<file path="config.mk">
export PLATFORM = ihp-sg13g2
export DESIGN_NAME = alu_input_ctrl
export DESIGN_NICKNAME = d
export VERILOG_FILES = /design/src/rtl/alu_input_ctrl.sv
export SDC_FILE = /design/constraint.sdc
export NUM_CORES = 1
export LEC_CHECK = 0
export ABC_AREA = 1
export CAP_MARGIN = 20
export CORE_UTILIZATION = 53
export CTS_CLUSTER_SIZE = 5
export DETAILED_ROUTE_END_ITERATION = 12
export DONT_BUFFER_PORTS = 1
export PLACE_DENSITY_LB_ADDON = 0.05
export SETUP_SLACK_MARGIN = 0.4
export SYNTH_ARGS = -nofsm -noshare
export SYNTH_HDL_FRONTEND = slang
export SYNTH_SLANG_ARGS = --single-unit
</file>
<file path="constraint.sdc">
create_clock -name clk -period 0.8 [get_ports clk]
set_input_delay 0 -clock clk [delete_from_list [all_inputs] [get_ports clk]]
set_output_delay 0 -clock clk [all_outputs]
set_load 0.1 [all_outputs]
</file>
<file path="src/rtl/alu_input_ctrl.sv">
// Board-level sequencer for a combinational ALU: loads A, B and the opcode from the switches on
// successive button presses, then captures the ALU result for the LEDs. Optional ALU_CTRL_DEBOUNCE_EN adds a debounce filter on each button.
module alu_input_ctrl #(
  parameter int NB_DATA   = 8,
  parameter int NB_OP     = 6,
  parameter int DB_CYCLES = 1000
) (
  input  logic               clk,
  input  logic               rst_n,
  input  logic [NB_DATA-1:0] i_sw,
  input  logic [2:0]         i_btn,
  input  logic [NB_DATA-1:0] i_alu_out,
  output logic [NB_DATA-1:0] o_dato_a,
  output logic [NB_DATA-1:0] o_dato_b,
  output logic [NB_OP-1:0]   o_opcode,
  output logic [NB_DATA-1:0] o_result,
  output logic               o_done,
  output logic               o_seq_err,
  output logic [2:0]         o_state
);

  typedef enum logic [2:0] {
    S_LOAD_A  = 3'd0,
    S_LOAD_B  = 3'd1,
    S_LOAD_OP = 3'd2,
    S_EXEC    = 3'd3,
    S_DONE    = 3'd4
  } state_t;

  state_t     state, next_state;
  logic [2:0] sync1, sync2;
  logic [2:0] level, level_d;
  logic [2:0] pulse;
  logic       load_a, load_b, load_op, capture, accept, reject;

  // Buttons are asynchronous to clk, so two flops guard against metastability.
  always_ff @(posedge clk or negedge rst_n) begin
    if (!rst_n) begin
      sync1 <= '0;
      sync2 <= '0;
    end else begin
      sync1 <= i_btn;
      sync2 <= sync1;
    end
  end

`ifdef ALU_CTRL_DEBOUNCE_EN
  localparam int CW = $clog2(DB_CYCLES + 1);

  for (genvar i = 0; i < 3; i++) begin : g_db
    logic          filt;
    logic [CW-1:0] cnt;

    always_ff @(posedge clk or negedge rst_n) begin
      if (!rst_n) begin
        filt <= 1'b0;
        cnt  <= '0;
      end else if (sync2[i] == filt) begin
        cnt <= '0;
      end else if (cnt == CW'(DB_CYCLES - 1)) begin
        filt <= sync2[i];
        cnt  <= '0;
      end else begin
        cnt <= cnt + 1'b1;
      end
    end

    assign level[i] = filt;
  end
`else
  assign level = sync2;
`endif

  always_ff @(posedge clk or negedge rst_n) begin
    if (!rst_n) level_d <= '0;
    else        level_d <= level;
  end

  // Rising edge only: a held button gives one pulse, release gives none.
  assign pulse = level & ~level_d;

  // NOTE: every output of this block gets a default first so no latch is inferred.
  always_comb begin
    next_state = state;
    load_a     = 1'b0;
    load_b     = 1'b0;
    load_op    = 1'b0;
    capture    = 1'b0;
    accept     = 1'b0;
    reject     = 1'b0;
    unique case (state)
      S_LOAD_A, S_DONE: begin
        if (pulse[0]) begin
          load_a     = 1'b1;
          accept     = 1'b1;
          next_state = S_LOAD_B;
        end else if (|pulse) begin
          reject = 1'b1;
        end
      end
      S_LOAD_B: begin
        if (pulse[1]) begin
          load_b     = 1'b1;
          accept     = 1'b1;
          next_state = S_LOAD_OP;
        end else if (|pulse) begin
          reject = 1'b1;
        end
      end
      S_LOAD_OP: begin
        if (pulse[2]) begin
          load_op    = 1'b1;
          accept     = 1'b1;
          next_state = S_EXEC;
        end else if (|pulse) begin
          reject = 1'b1;
        end
      end
      S_EXEC: begin
        capture    = 1'b1;
        next_state = S_DONE;
      end
      default: next_state = S_LOAD_A;
    endcase
  end

  // NOTE: sequential state uses non-blocking assignments so all flops update together.
  always_ff @(posedge clk or negedge rst_n) begin
    if (!rst_n) state <= S_LOAD_A;
    else        state <= next_state;
  end

  always_ff @(posedge clk or negedge rst_n) begin
    if (!rst_n) begin
      o_dato_a  <= '0;
      o_dato_b  <= '0;
      o_opcode  <= '0;
      o_result  <= '0;
      o_done    <= 1'b0;
      o_seq_err <= 1'b0;
    end else begin
      if (load_a)  o_dato_a <= i_sw;
      if (load_b)  o_dato_b <= i_sw;
      if (load_op) o_opcode <= i_sw[NB_OP-1:0];
      if (capture) o_result <= i_alu_out;

      if (capture)     o_done <= 1'b1;
      else if (load_a) o_done <= 1'b0;

      if (accept)      o_seq_err <= 1'b0;
      else if (reject) o_seq_err <= 1'b1;
    end
  end

  assign o_state = state;

endmodule

</file>
<file path="ihp-sg13g2_excerpts/config.mk">
# Excerpt of ihp-sg13g2/config.mk
# The design's config.mk overrides what is set with ?=.
export DONT_USE_CELLS += \
sg13g2_lgcp_1 \
sg13g2_sighold \
sg13g2_slgcp_1 \
sg13g2_dfrbp_2
export CORE_MARGIN ?= 17.5
export PLACE_DENSITY ?= 0.65
export MIN_ROUTING_LAYER    ?= Metal2
export MAX_ROUTING_LAYER    ?= Metal5
</file>
<file path="ihp-sg13g2_excerpts/tech.lef">
# Excerpt of ihp-sg13g2/lef/sg13g2_tech.lef
LAYER Metal1
  TYPE ROUTING ;
  DIRECTION HORIZONTAL ;
  PITCH 0.42 ;
  WIDTH 0.16 ;
END Metal1
LAYER Metal2
  TYPE ROUTING ;
  DIRECTION VERTICAL ;
  PITCH 0.48 ;
  WIDTH 0.20 ;
END Metal2
LAYER Metal3
  TYPE ROUTING ;
  DIRECTION HORIZONTAL ;
  PITCH 0.42 ;
  WIDTH 0.20 ;
END Metal3
LAYER Metal4
  TYPE ROUTING ;
  DIRECTION VERTICAL ;
  PITCH 0.48 ;
  WIDTH 0.20 ;
END Metal4
LAYER Metal5
  TYPE ROUTING ;
  DIRECTION HORIZONTAL ;
  PITCH 0.42 ;
  WIDTH 0.20 ;
END Metal5
# Excerpt of ihp-sg13g2/lef/sg13g2_stdcell.lef
SITE CoreSite
  CLASS CORE ;
  SIZE 0.48 BY 3.78 ;
END CoreSite
</file>
<file path="ihp-sg13g2_excerpts/setRC.tcl">
# Excerpt of ihp-sg13g2/setRC.tcl
# Resistance in kohm and capacitance in pF, per um of wire. Final timing uses extracted values instead.
set_layer_rc -layer Metal2 -resistance 2.53519E-03 -capacitance 1.69121E-04
set_layer_rc -layer Metal3 -resistance 1.54329E-03 -capacitance 1.82832E-04
set_layer_rc -layer Metal4 -resistance 6.31424E-04 -capacitance 1.66454E-04
set_layer_rc -layer Metal5 -resistance 6.84051E-04 -capacitance 8.57431E-05
set_wire_rc -signal -resistance 2.07259E-03 -capacitance 1.73072E-04
set_wire_rc -clock -resistance 2.48603E-03 -capacitance 1.44812E-04
</file>
<file path="ihp-sg13g2_excerpts/cells.lib">
/* An excerpt, not the whole library; the values are those that the flow read. Cells: for some kinds
   of gate, the type with the most instances after synthesis (run 1). It also covers part of the
   worst setup path after synthesis (run 1). Some of that path's arcs have their delay table, in
   full. Everything else is left out. */
/* ihp-sg13g2/lib/sg13g2_stdcell_typ_1p20V_25C.lib */
library (sg13g2_stdcell_typ_1p20V_25C) {
  delay_model : table_lookup;
  capacitive_load_unit (1,pf);
  leakage_power_unit : "1pW";
  time_unit : "1ns";
  voltage_unit : "1V";
  nom_temperature : 25;
  nom_voltage : 1.2;
  operating_conditions (sg13g2_stdcell_typ_1p20V_25C) {
    process : 1;
    temperature : 25;
    voltage : 1.2;
  }
  lu_table_template (TIMING_DELAY_7x7ds1) {
    variable_1 : input_net_transition;
    variable_2 : total_output_net_capacitance;
  }
  cell (sg13g2_buf_8) {
    area : 23.5872;
    pin (X) {
      direction : "output";
      function : "A";
      max_capacitance : 2.4;
      timing () {
        related_pin : "A";
        timing_sense : positive_unate;
        timing_type : combinational;
        cell_fall (TIMING_DELAY_7x7ds1) {
          index_1 ("0.0186, 0.0966, 0.174, 0.3294, 0.6408, 1.263, 2.5074");
          index_2 ("0.001, 0.1872, 0.312, 0.5184, 0.864, 1.44, 2.4");
          values ( \
            "0.0630408, 0.128584, 0.164302, 0.222447, 0.319423, 0.480942, 0.749679", \
            "0.100198, 0.166951, 0.202729, 0.260967, 0.357986, 0.519298, 0.787991", \
            "0.124937, 0.193854, 0.229647, 0.287936, 0.384826, 0.546217, 0.814808", \
            "0.160674, 0.234479, 0.270332, 0.328381, 0.425315, 0.58644, 0.855168", \
            "0.209615, 0.292884, 0.329405, 0.386781, 0.483137, 0.643491, 0.912004", \
            "0.270826, 0.368124, 0.405768, 0.465241, 0.5607, 0.720198, 0.98756", \
            "0.347584, 0.465706, 0.509064, 0.569767, 0.666411, 0.82741, 1.09411" \
          );
        }
      }
    }
    pin (A) {
      direction : "input";
      capacitance : 0.00856578;
    }
  }
  cell (sg13g2_dfrbpq_1) {
    area : 48.9888;
    cell_leakage_power : 510.516;
    pin (Q) {
      direction : "output";
      function : "IQ";
      max_capacitance : 0.3;
    }
    pin (CLK) {
      direction : "input";
      capacitance : 0.00276968;
    }
    pin (D) {
      direction : "input";
      capacitance : 0.00141962;
    }
    pin (RESET_B) {
      direction : "input";
      capacitance : 0.00508666;
    }
    ff (IQ,IQN) {
      clear : "RESET_B'";
      clocked_on : "CLK";
      next_state : "D";
    }
  }
  cell (sg13g2_inv_1) {
    area : 5.4432;
    cell_leakage_power : 63.0032;
    pin (Y) {
      direction : "output";
      function : "!(A)";
      max_capacitance : 0.3;
    }
    pin (A) {
      direction : "input";
      capacitance : 0.00286745;
    }
  }
  cell (sg13g2_mux2_1) {
    area : 18.144;
    cell_leakage_power : 246.339;
    pin (X) {
      direction : "output";
      function : "(!S*A0)+(S*A1)";
      max_capacitance : 0.3;
    }
    pin (A0) {
      direction : "input";
      capacitance : 0.00278055;
    }
    pin (A1) {
      direction : "input";
      capacitance : 0.00288461;
    }
    pin (S) {
      direction : "input";
      capacitance : 0.00505031;
    }
  }
  cell (sg13g2_nand2_1) {
    area : 7.2576;
    cell_leakage_power : 81.2456;
    pin (Y) {
      direction : "output";
      function : "!(A*B)";
      max_capacitance : 0.3;
    }
    pin (A) {
      direction : "input";
      capacitance : 0.00288593;
    }
    pin (B) {
      direction : "input";
      capacitance : 0.00297812;
    }
  }
  cell (sg13g2_nor3_2) {
    area : 16.3296;
    pin (Y) {
      direction : "output";
      function : "!(A+B+C)";
      max_capacitance : 0.6;
      timing () {
        related_pin : "C";
        timing_sense : negative_unate;
        timing_type : combinational;
        cell_rise (TIMING_DELAY_7x7ds1) {
          index_1 ("0.0186, 0.0966, 0.174, 0.3294, 0.6408, 1.263, 2.5074");
          index_2 ("0.001, 0.0468, 0.078, 0.1296, 0.216, 0.36, 0.6");
          values ( \
            "0.0462979, 0.253526, 0.390759, 0.617562, 0.997037, 1.62928, 2.68308", \
            "0.0695274, 0.282839, 0.420789, 0.648393, 1.02916, 1.66096, 2.71514", \
            "0.0837911, 0.313448, 0.451341, 0.678827, 1.05892, 1.69223, 2.74592", \
            "0.103388, 0.372808, 0.514885, 0.74282, 1.1224, 1.75539, 2.80949", \
            "0.131708, 0.469908, 0.631673, 0.872589, 1.25616, 1.88833, 2.94145", \
            "0.171893, 0.606864, 0.806901, 1.08925, 1.50625, 2.1514, 3.20189", \
            "0.229713, 0.794729, 1.05377, 1.40776, 1.91268, 2.63493, 3.73142" \
          );
        }
      }
    }
    pin (A) {
      direction : "input";
      capacitance : 0.00575969;
    }
    pin (B) {
      direction : "input";
      capacitance : 0.0057518;
    }
    pin (C) {
      direction : "input";
      capacitance : 0.00557185;
    }
  }
  cell (sg13g2_o21ai_1) {
    area : 9.072;
    cell_leakage_power : 126.64;
    pin (Y) {
      direction : "output";
      function : "!((A1+A2)*B1)";
      max_capacitance : 0.3;
    }
    pin (A1) {
      direction : "input";
      capacitance : 0.00337155;
    }
    pin (A2) {
      direction : "input";
      capacitance : 0.0033406;
    }
    pin (B1) {
      direction : "input";
      capacitance : 0.00320963;
    }
  }
}
</file>
The excerpt's cells in the synthesized netlist (run 1)

Instances and area:

| cell type                     | number | area (um^2) |
|---|---|---|
| dfrbpq_1                      | 44     | 2155.5 |
| nand2_1                       | 30     | 217.7 |
| o21ai_1                       | 23     | 208.7 |
| inv_1                         | 12     | 65.3 |
| mux2_1                        | 8      | 145.2 |
| nor3_2                        | 2      | 32.7 |
| buf_8                         | 1      | 23.6 |
| types not in the excerpt (12) | 20     | 248.6 |
| all cells                     | 140    | 3097.2 |

Cell delays on the worst setup path before layout (run 1)

Ideal clock, no wire load.

Kind: flip-flop to flip-flop
Launch clock arrival: 0.0000 ns

Arc by arc:

| cell type | timing arc | transitions | input transition (ns) | load capacitance (pF) | arc delay (ns) | output arrival (ns) |
|---|---|---|---|---|---|---|
| dfrbpq_1  | CLK->Q     | rise->rise  | 0.0000                | 0.1260                | 0.4970         | 0.4970 |
| inv_4     | A->Y       | rise->fall  | 0.5146                | 0.0054                | 0.0668         | 0.5638 |
| nor3_2    | C->Y       | fall->rise  | 0.0633                | 0.0116                | 0.1085         | 0.6723 |
| nand2b_2  | B->Y       | rise->fall  | 0.1475                | 0.0084                | 0.0786         | 0.7509 |
| buf_8     | A->X       | fall->fall  | 0.0590                | 0.0367                | 0.0950         | 0.8459 |
| buf_16    | A->X       | fall->fall  | 0.0305                | 0.0309                | 0.0741         | 0.9200 |
| nand2_1   | A->Y       | fall->rise  | 0.0222                | 0.0033                | 0.0304         | 0.9504 |
| o21ai_1   | B1->Y      | rise->fall  | 0.0764                | 0.0014                | 0.0480         | 0.9984 |

Data arrival time: 0.9984 ns
Data required time: 0.6777 ns
Path slack: -0.3207 ns

==> flow_metrics.tcl, run 1 <==
set metrics [dict create \
    syn_area_um2 3100 \
    place_congestion 0.511 \
    syn_inst 140 \
    initial_core_util_pct 56.9 \
    cts_setup_buffers 28 \
    io_pins 56 \
    cts.sinks 44 \
    post_cts_resized 119 \
    avgSynthCellArea_um2 22.1 \
    cts_buffers 9 \
    holdBufCountCts 12 \
    synth_seq_cells 44 \
    htree_levels 3 \
    firstError "[ERROR DPL-0033] detailed placement checks failed during check placement." \
    ys_warn_count 1 \
    cts-root-buf "buf_4" \
    hpwlAfterDp_um 3910 \
    stop_stage "clock tree synthesis" \
    ys_seq_area_share_pct 69.6 \
    die_h_um 111 \
    die_w_um 111 \
    synth_cell_type_count 19 \
    synthesis.nets 161 \
    clk_path_buf_depth 2 \
    status "stopped before the end" \
    io_buffers 0 \
    rows 19 \
    post-place-ws_ns -0.00415 \
]
[cells in the mapped netlist (all sizes together)]
| library cell | count | area (um^2) |
|---|---|---|
| nor3 | 2 | 32.7 |
| buf | 5 | 107 |
| a21oi | 1 | 9.07 |
| mux2 | 8 | 145 |
| dfrbpq | 44 | 2160 |
| nand3 | 5 | 45.4 |
| nand2 | 31 | 229 |
| nand2b | 4 | 52.6 |
| o21ai | 23 | 209 |
| inv | 14 | 83.5 |
| nor2 | 3 | 29.0 |
[metrics by stage]
stage	instances	area (um^2)
floorplan	140	3180
global placement	179	3480
detailed placement	179	3480
[cell families after synthesis]
logic type	synth area share [%]
buffers and inverters	6.15
DFF	69.6
AOI/OAI and AO/OA	7.03
and+or+nand+nor	12.5
muxes	4.69
==> run 2: changes to the inputs <==
--- a/config.mk
+++ b/config.mk
@@ -7,12 +7,11 @@
 export LEC_CHECK = 0
 export ABC_AREA = 1
 export CAP_MARGIN = 20
-export CORE_UTILIZATION = 53
-export CTS_CLUSTER_SIZE = 5
+export CORE_AREA = 18 18 109 112
 export DETAILED_ROUTE_END_ITERATION = 12
+export DIE_AREA = 0 0 127 130
 export DONT_BUFFER_PORTS = 1
-export PLACE_DENSITY_LB_ADDON = 0.05
-export SETUP_SLACK_MARGIN = 0.4
+export PLACE_DENSITY_LB_ADDON = 0.15
 export SYNTH_ARGS = -nofsm -noshare
 export SYNTH_HDL_FRONTEND = slang
 export SYNTH_SLANG_ARGS = --single-unit
==> constraint.sdc (replaced) <==
create_clock -name clk -period 1 [get_ports clk]
set_input_delay 0 -clock clk [delete_from_list [all_inputs] [get_ports clk]]
set_output_delay 0 -clock clk [all_outputs]
set_load 0.1 [all_outputs]
==> flow_metrics.tcl, run 2 <==
set metrics [dict create \
    rsz0062_at_grt "false" \
    cp-end-kind "register" \
    grt_pass1_wl_um 8550 \
    yosys.area.top_type "dfrbpq_1" \
    final_cell_mix "41 x dfrbpq_1, 37 x buf_1, 30 x nand2_1" \
    post-place-ws_ns 0.139 \
    critPathMaxFanout 8 \
    tns_ns 0 \
    firstDrtPassIters 4 \
    worst_pin_slew_ns 0.434 \
    drv_fanout 1 \
    cts.sinks 44 \
    synthToLayoutAreaGrowth_pct 24.0 \
    clock_latency_ns 0.23 \
    fmax_ghz 1.14 \
    finalCritPeriodShare_pct 88.0 \
    path_clk_slew_ns 0.04 \
    wl_metal3_um 2250 \
    status "finished with violations" \
    hpwlAfterDp_um 4140 \
    fin_nets 230 \
    critPathLaunchType "register" \
    slew_headroom_pct 82.7 \
    skew_ns 0.00538 \
    fin_util_pct 46.6 \
    synth_flop_cell "dfrbpq_1" \
    arrival_ns 0.98 \
    power_density_nw_per_um2 2010 \
    leakage_nw 299 \
    cts_buffers 9 \
    drt_iter0_drc 71 \
    synth_cell_type_count 19 \
    avgSynthCellArea_um2 22.1 \
    synthSimpleGateAreaFrac_pct 12.5 \
    netlist_top_cells_count "44 x dfrbpq_1, 30 x nand2_1, 23 x o21ai_1" \
    synth_top_cell_area_share_pct 69.6 \
    hold_violations 0 \
    grt_max_degree 45 \
    ir_drop_v 0.0137 \
    nFillCells 475 \
    drcViolationCount 0 \
    violations "max-fanout violations" \
    worst_ep_required_time_ns 1.10 \
    synthesis.nets 161 \
    crit_type "reg2reg" \
    top_regs "o_dato_a (8), o_dato_b (8), o_result (8)" \
    synth.area.top_cells "dfrbpq_1 70%, nand2_1 7.0%, o21ai_1 6.7%" \
    syn_area_um2 3100 \
    setup_viol 0 \
    htree_levels 3 \
    ff_latch_area_um2 2160 \
    syn_inst 140 \
    finalWirelength_um 5650 \
    ys_seq_area_share_pct 69.6 \
    drive_gt1_share_pct 13.3 \
    yosys-mux-area-fraction_pct 4.69 \
    cap_violations 0 \
    gr-total-overflow 0 \
    synth_compound_area_share_pct 7.03 \
    die_h_um 130 \
    wl_metal2_um 3370 \
    die_w_um 127 \
    drv_slew 0 \
    antenna_found_initial 0 \
    cts-root-buf "buf_4" \
    io_pins 56 \
    ys_warn_count 1 \
    num_vias 1139 \
    antenna_left 0 \
    tap-cell-count 0 \
    final_common_cell "dfrbpq_1" \
    vias_per_cell 5.40 \
    clk_path_buf_depth 2 \
    initial_core_util_pct 37.6 \
    diodes 0 \
    synthXorXnorAreaFrac_pct 0 \
    multiInputGateArea_um2 751 \
    rows 24 \
    timing.final.crit_period_ns 0.880 \
    post_cts_resized 0 \
    dieArea_um2 16500 \
    hp-class "in2reg" \
    avgRoutedWirePerCell_um 26.8 \
    grt_usage_pct 4.98 \
    setup_ws_ns 0.120 \
    route.metal4.wl_um 34 \
    grt_pass1_vias 1213 \
    core_region_area_um2 8230 \
    yosysMostFrequentCell "dfrbpq_1" \
    top_layer "Metal4" \
    synth_seq_cells 44 \
    place_congestion 0.513 \
    synth_comb_area_leader "simple AND/OR/NAND/NOR gates" \
    io_buffers 0 \
    cts_tree "done" \
]
==> run 2: stage by stage <==
| step | cells | cell area (um^2) | power [mW] | hold WS, ns |
|---|---|---|---|---|
| 6_report | 211 | 3840 | 7.71 | 0.164 |
| 5_1_grt | 211 | 3840 | 8.00 | 0.139 |
| 4_1_cts | 209 | 3780 | 7.75 | -0.123 |
| 3_5_place_dp | 177 | 3310 | 6.96 | 0.0325 |
| 3_3_place_gp | 177 | 3310 | 6.91 | 0.0325 |
| 2_1_floorplan | 140 | 3100 | 6.42 | 0.0322 |
==> run 2: area by class of cell <==
type / count / area share, %
flip-flops and latches: 44 / 56.3
repair buffers: 63 / 18.0
inverters: 14 / 2.17
clock buffers: 9 / 3.40
multi-input cells: 77 / 19.6
clock inverters: 4 / 0.567
==> run 2: routing by layer <==
metal,vias up,track usage (%)
Metal4,0,0
Metal2,509,13.7
Metal5,-,0
Metal3,4,6.97
Metal1,626,-
==> run 2: kinds of logic after synthesis <==
logic type | after synthesis
AOI/OAI and AO/OA | 24
buffers and inverters | 19
DFF | 44
muxes | 8
and+or+nand+nor | 45
==> run 2: final timing paths <==
kind	slack (ns)	from	depth (start not counted)	to
worst max-delay path	0.12	o_state[0]	5	o_dato_b[5]
worst min-delay path	0.16	i_btn[2]	1	sync1[2]
worst max register to register	0.12	o_state[0]	5	o_dato_b[5]
worst min register to register	0.20	sync1[0]	0	level[0]
max in group asynchronous	0.53	rst_n	2	o_result[0]
min in group asynchronous	0.43	rst_n	2	o_dato_b[7]
==> run 2: critical path: stages (launching register included) <==
cell and delay, ns:
dfrbpq_2 0.23, inv_4 0.03, nor3_2 0.12, nand2b_2 0.10, buf_1 0.16, o21ai_1 0.11
==> run 2: power by group <==
group | switching (mW) | internal (mW)
sequential | 0.250 | 3.32
combinational | 2.83 | 0.569
clock | 0.395 | 0.343
total | 3.48 | 4.23
==> run 2: what timing repair did <==
item / in CTS / in global routing
hold buffers: 19 / 2
setup buffers: 0 / 0
endpoints found under the hold margin: 77 / 44
Power figures use the tool's default switching activity.
==> run 3: changes to the inputs <==
--- a/config.mk
+++ b/config.mk
@@ -7,6 +7,8 @@
 export LEC_CHECK = 0
 export ABC_AREA = 1
 export CAP_MARGIN = 20
+export CELL_PAD_IN_SITES_DETAIL_PLACEMENT = 0
+export CELL_PAD_IN_SITES_GLOBAL_PLACEMENT = 1
 export CORE_AREA = 18 18 109 112
 export DETAILED_ROUTE_END_ITERATION = 12
 export DIE_AREA = 0 0 127 130
==> flow_metrics.tcl, run 3 (synthesis results as in run 2) <==
set metrics [dict create \
    tap-cell-count 0 \
    critPathMaxFanout 8 \
    finalWirelength_um 5610 \
    clk_path_buf_depth 2 \
    critPathLaunchType "register" \
    grt_pass1_wl_um 8580 \
    drive_gt1_share_pct 12.2 \
    die_h_um 130 \
    antenna_left 0 \
    dieArea_um2 16500 \
    gr-total-overflow 0 \
    crit_type "reg2reg" \
    final_cell_mix "41 x buf_1, 41 x dfrbpq_1, 30 x nand2_1" \
    finish.instance_area_um2 3840 \
    place_congestion 0.526 \
    cts-root-buf "buf_4" \
    placed_area_um2 3310 \
    switching_share_pct 44.9 \
    synthToLayoutAreaGrowth_pct 24.1 \
    cts_tree "done" \
    violations "max-fanout violations" \
    setup_viol 0 \
    drv_fanout 1 \
    io_buffers 0 \
    diodes 0 \
    wl_metal3_um 2480 \
    arrival_ns 0.99 \
    worst_ep_required_time_ns 1.11 \
    cp-end-kind "register" \
    clock_latency_ns 0.23 \
    skew_ns 0.00726 \
    drcViolationCount 0 \
    initial_core_util_pct 37.6 \
    top_regs "o_dato_a (8), o_dato_b (8), o_result (8)" \
    nFillCells 487 \
    grt_max_degree 45 \
    finalCritPeriodShare_pct 88.2 \
    intPower_mw 4.25 \
    power_frac_clock_pct 9.9 \
    io_pins 56 \
    timing.final.crit_period_ns 0.882 \
    slew_headroom_pct 82.5 \
    rows 24 \
    ir_drop_v 0.0105 \
    drv_slew 0 \
    die_w_um 127 \
    path_clk_slew_ns 0.05 \
    hold_violations 0 \
    wl_metal2_um 3050 \
    firstDrtPassIters 4 \
    num_vias 1170 \
    cts_buffers 9 \
    vias_per_cell 5.49 \
    grt_pass1_vias 1256 \
    htree_levels 3 \
    drt_iter0_drc 76 \
    rsz0062_at_grt "false" \
    status "finished with violations" \
    cap_violations 0 \
    power_density_nw_per_um2 2000 \
    seqPwrFrac_pct 46.1 \
    leakage_nw 298 \
    tns_ns 0 \
    worst_pin_slew_ns 0.438 \
    fmax_ghz 1.13 \
    antenna_found_initial 0 \
    avgRoutedWirePerCell_um 26.3 \
    comb_power_share_pct 44.1 \
    cts.sinks 44 \
    hp-class "in2reg" \
    grt_usage_pct 4.98 \
    fin_nets 230 \
    route.metal4.wl_um 79 \
    hpwlAfterDp_um 3890 \
    p_switching_mw 3.46 \
    core_region_area_um2 8230 \
]
run 3: cell types whose count changed in the layout (fill, tap and decap cells not counted):
cell | before | now
buf_1 | 37 | 41
buf_2 | 4 | 3
buf_4 | 10 | 9
run 3: final timing paths:
path	start	end	slack, ns	cells past startpoint
setup / recovery	o_state[0]	o_result[0]	0.12	3
hold / removal	i_btn[0]	sync1[0]	0.16	1
max in group asynchronous	rst_n	o_dato_a[0]	0.53	2
hold reg to reg	sync1[2]	level[2]	0.20	0
min in group asynchronous	rst_n	o_dato_a[7]	0.44	2
setup reg to reg	o_state[0]	o_result[0]	0.12	3
run 3: final cells by class:
| class | instances | area (um^2) | area share (%) |
|---|---|---|---|
| Multi-Input combinational cell | 77 | 751 | 19.5 |
| Inverter | 14 | 83.5 | 2.17 |
| Timing Repair Buffer | 63 | 682 | 17.7 |
| Clock inverter | 4 | 21.8 | 0.566 |
| Sequential cell | 44 | 2160 | 56.2 |
| Clock buffer | 11 | 145 | 3.78 |
run 3: what timing repair did:
item | in CTS | in global routing
hold buffers | 19 | 2
gates resized for setup | 0 | 0
hold endpoints to repair | 77 | 44
setup endpoints to repair | 0 | 0
setup buffers | 0 | 0
run 3: layer usage:
layer / vias up / share of wire [%] / GRT usage (%)
Metal1: 630 / - / -
Metal2: 522 / 54 / 13.0
Metal3: 18 / 44 / 7.53
Metal4: 0 / 1.4 / 0
Metal5: - / 0 / 0
run 3: stage by stage:
| step | utilization (%) | hold WS [ns] | instances | worst slack, ns | total power, mW |
|---|---|---|---|---|---|
| 2_1_floorplan | - | 0.0322 | 140 | 0.0637 | 6.42 |
| 3_3_place_gp | 40.2 | 0.0325 | 177 | 0.145 | 6.90 |
| 3_5_place_dp | 40.2 | 0.0324 | 177 | 0.113 | 6.92 |
| 4_1_cts | 46.0 | -0.128 | 211 | 0.104 | 7.74 |
| 5_1_grt | 46.7 | 0.131 | 213 | 0.0216 | 8.02 |
| 6_report | 46.7 | 0.158 | 213 | 0.118 | 7.70 |
run 3: power groups by stage:
stage / logic, mW / registers (mW) / clock network (mW)
floorplan: 0.560 / 5.86 / 0
global placement: 3.34 / 3.57 / 0
detailed placement: 3.35 / 3.58 / 0
CTS: 3.39 / 3.56 / 0.793
global route: 3.55 / 3.61 / 0.864
finish: 3.39 / 3.55 / 0.760
run 3: worst max-delay path, stage by stage, from the launching register on:
cell      delay, ns
dfrbpq_2       0.23
nand3_1        0.15
buf_1          0.21
mux2_1         0.17
==> run 4: changes to the inputs <==
--- a/config.mk
+++ b/config.mk
@@ -5,7 +5,6 @@
 export SDC_FILE = /design/constraint.sdc
 export NUM_CORES = 1
 export LEC_CHECK = 0
-export ABC_AREA = 1
 export CAP_MARGIN = 20
 export CELL_PAD_IN_SITES_DETAIL_PLACEMENT = 0
 export CELL_PAD_IN_SITES_GLOBAL_PLACEMENT = 1
@@ -13,6 +12,7 @@
 export DETAILED_ROUTE_END_ITERATION = 12
 export DIE_AREA = 0 0 127 130
 export DONT_BUFFER_PORTS = 1
+export MAX_ROUTING_LAYER = Metal4
 export PLACE_DENSITY_LB_ADDON = 0.15
 export SYNTH_ARGS = -nofsm -noshare
 export SYNTH_HDL_FRONTEND = slang
==> flow_metrics.tcl, run 4 <==
set metrics [dict create \
    io_buffers 0 \
    timing.final.crit_period_ns 0.914 \
    gr-total-overflow 0 \
    drv_fanout 1 \
    critPathMaxFanout 5 \
    hold_violations 0 \
    cts_tree "done" \
    power_density_nw_per_um2 2020 \
    rows 24 \
    final_cell_mix "40 x dfrbpq_1, 35 x buf_1, 30 x mux2_1" \
    die_h_um 130 \
    syn_area_um2 3060 \
    setup_viol 0 \
    ir_drop_v 0.0210 \
    antenna_found_initial 0 \
    cts-root-buf "buf_4" \
    reg2reg_depth 4 \
    setup_ws_ns 0.0861 \
    dieArea_um2 16500 \
    min_delay_path_depth 1 \
    worst_pin_slew_ns 0.438 \
    top_regs "o_dato_a (8), o_dato_b (8), o_result (8)" \
    grt_usage_pct 6.74 \
    ys_warn_count 1 \
    path_clk_slew_ns 0.05 \
    grt_pass1_vias 1180 \
    hp-class "in2reg" \
    switching_share_pct 43.5 \
    synth_seq_cells 44 \
    comb_power_share_pct 45.0 \
    seqPwrFrac_pct 45.6 \
    rsz0062_at_grt "false" \
    synth_top_cell_area_share_pct 70.4 \
    num_vias 1060 \
    fmax_ghz 1.09 \
    crit_type "reg2reg" \
    cts.sinks 44 \
    clock_latency_ns 0.22 \
    status "finished with violations" \
    violations "max-fanout violations" \
    cp-end-kind "register" \
    power_frac_clock_pct 9.5 \
    ys_seq_area_share_pct 70.4 \
    critPathLaunchType "register" \
    skew_ns 0.00525 \
    arrival_ns 1.02 \
    place_congestion 0.663 \
    fin_nets 201 \
    synth.area.top_cells "dfrbpq_1 70%, mux2_1 18%, nand2_1 1.2%" \
    syn_inst 109 \
    synth_cell_type_count 20 \
    leakage_nw 300 \
    cap_violations 0 \
    drv_slew 0 \
    synth_flop_cell "dfrbpq_1" \
    firstDrtPassIters 4 \
    clk_path_buf_depth 2 \
    avgSynthCellArea_um2 28.1 \
    avgRoutedWirePerCell_um 29.9 \
    drt_iter0_drc 69 \
    finalWirelength_um 5510 \
    drcViolationCount 0 \
    antenna_left 0 \
    core_region_area_um2 8230 \
    diodes 0 \
    grt_pass1_wl_um 8550 \
    final_common_cell "dfrbpq_1" \
    yosys.area.top_type "dfrbpq_1" \
    synthToLayoutAreaGrowth_pct 27.5 \
    intPower_mw 4.46 \
    drive_gt1_share_pct 16.3 \
    htree_levels 3 \
    yosysMostFrequentCell "dfrbpq_1" \
    cts_buffers 9 \
    tap-cell-count 0 \
    synthesis.nets 130 \
    rrSetupSlack_ns 0.09 \
    worst_ep_required_time_ns 1.11 \
    fin_util_pct 47.5 \
    post-place-ws_ns 0.0365 \
    hpwlAfterDp_um 4030 \
    finalCritPeriodShare_pct 91.4 \
    initial_core_util_pct 37.2 \
    io_pins 56 \
    p_switching_mw 3.43 \
    vias_per_cell 5.76 \
    netlist_top_cells_count "44 x dfrbpq_1, 30 x mux2_1, 5 x nand2_1" \
    slew_headroom_pct 82.6 \
    grt_max_degree 45 \
    die_w_um 127 \
]
==> run 4: per-layer routing <==
metal / global-route usage (%) / vias up / wire, um / share of wire (%)
Metal2: 12.6 / 481 / 2970 / 54
Metal1: - / 561 / - / -
Metal4: 0.195 / 0 / 81 / 1.5
Metal5: - / - / 0 / 0
Metal3: 7.31 / 18 / 2460 / 45
==> run 4: power groups by stage <==
stage          combinational, mW  sequential (mW)  clock [mW]
2_1_floorplan              0.643             5.90           0
4_1_cts                     3.52             3.60       0.780
5_1_grt                     3.70             3.66       0.851
6_report                    3.55             3.60       0.746
3_5_place_dp                3.47             3.62           0
3_3_place_gp                3.45             3.61           0
==> run 4: final cells by class <==
class,count,area [um^2]
fill,459,4320
sequential,44,2160
multi-input combinational,61,858
timing repair buffer,63,713
clock buffer,11,145
clock inverter,4,21.8
inverter,1,5.44
==> run 4: timing repair <==
item,4_1_cts,5_1_grt
setup buffers,0,1
hold buffers,19,2
resized for setup,0,8
setup endpoints to repair,0,29
endpoints found under the hold margin,77,44
==> run 4: critical path, stage by stage, from the launching register on <==
cell	delay, ns
dfrbpq_1	0.18
nand2b_2	0.12
nor4_2	0.17
buf_2	0.15
mux2_1	0.17
==> run 4: logic make-up (layout without fill, tap and decap cells) <==
logic type / count (synthesis) / in the layout / share of synthesized area, %
flip-flops: 44 / 44 / 70.4
multiplexers: 30 / 30 / 17.8
AND/OR/NAND/NOR: 24 / 24 / 7.52
AO/OA/AOI/OAI: 7 / 7 / 2.43
buffers and inverters: 4 / 79 / 1.90
==> run 4: through the flow <==
stage | TNS (ns) | total power, mW | area (um^2) | cells | hold slack, ns
2_1_floorplan | -0.508 | 6.55 | 3070 | 109 | 0.0322
3_3_place_gp | 0 | 7.07 | 3320 | 147 | 0.0324
3_5_place_dp | 0 | 7.09 | 3320 | 147 | 0.0324
4_1_cts | 0 | 7.90 | 3800 | 181 | -0.104
5_1_grt | 0 | 8.22 | 3910 | 184 | 0.132
6_report | 0 | 7.89 | 3910 | 184 | 0.163
==> run 4: path summary, 6_finish.rpt <==
kind,from,endpoint
worst max-delay path,level_d[1],o_dato_b[7]
worst min-delay path,i_btn[2],sync1[2]
worst max register to register,level_d[1],o_dato_b[7]
worst min register to register,sync1[1],level[1]
max in group asynchronous,rst_n,o_opcode[3]
min in group asynchronous,rst_n,o_state[0]
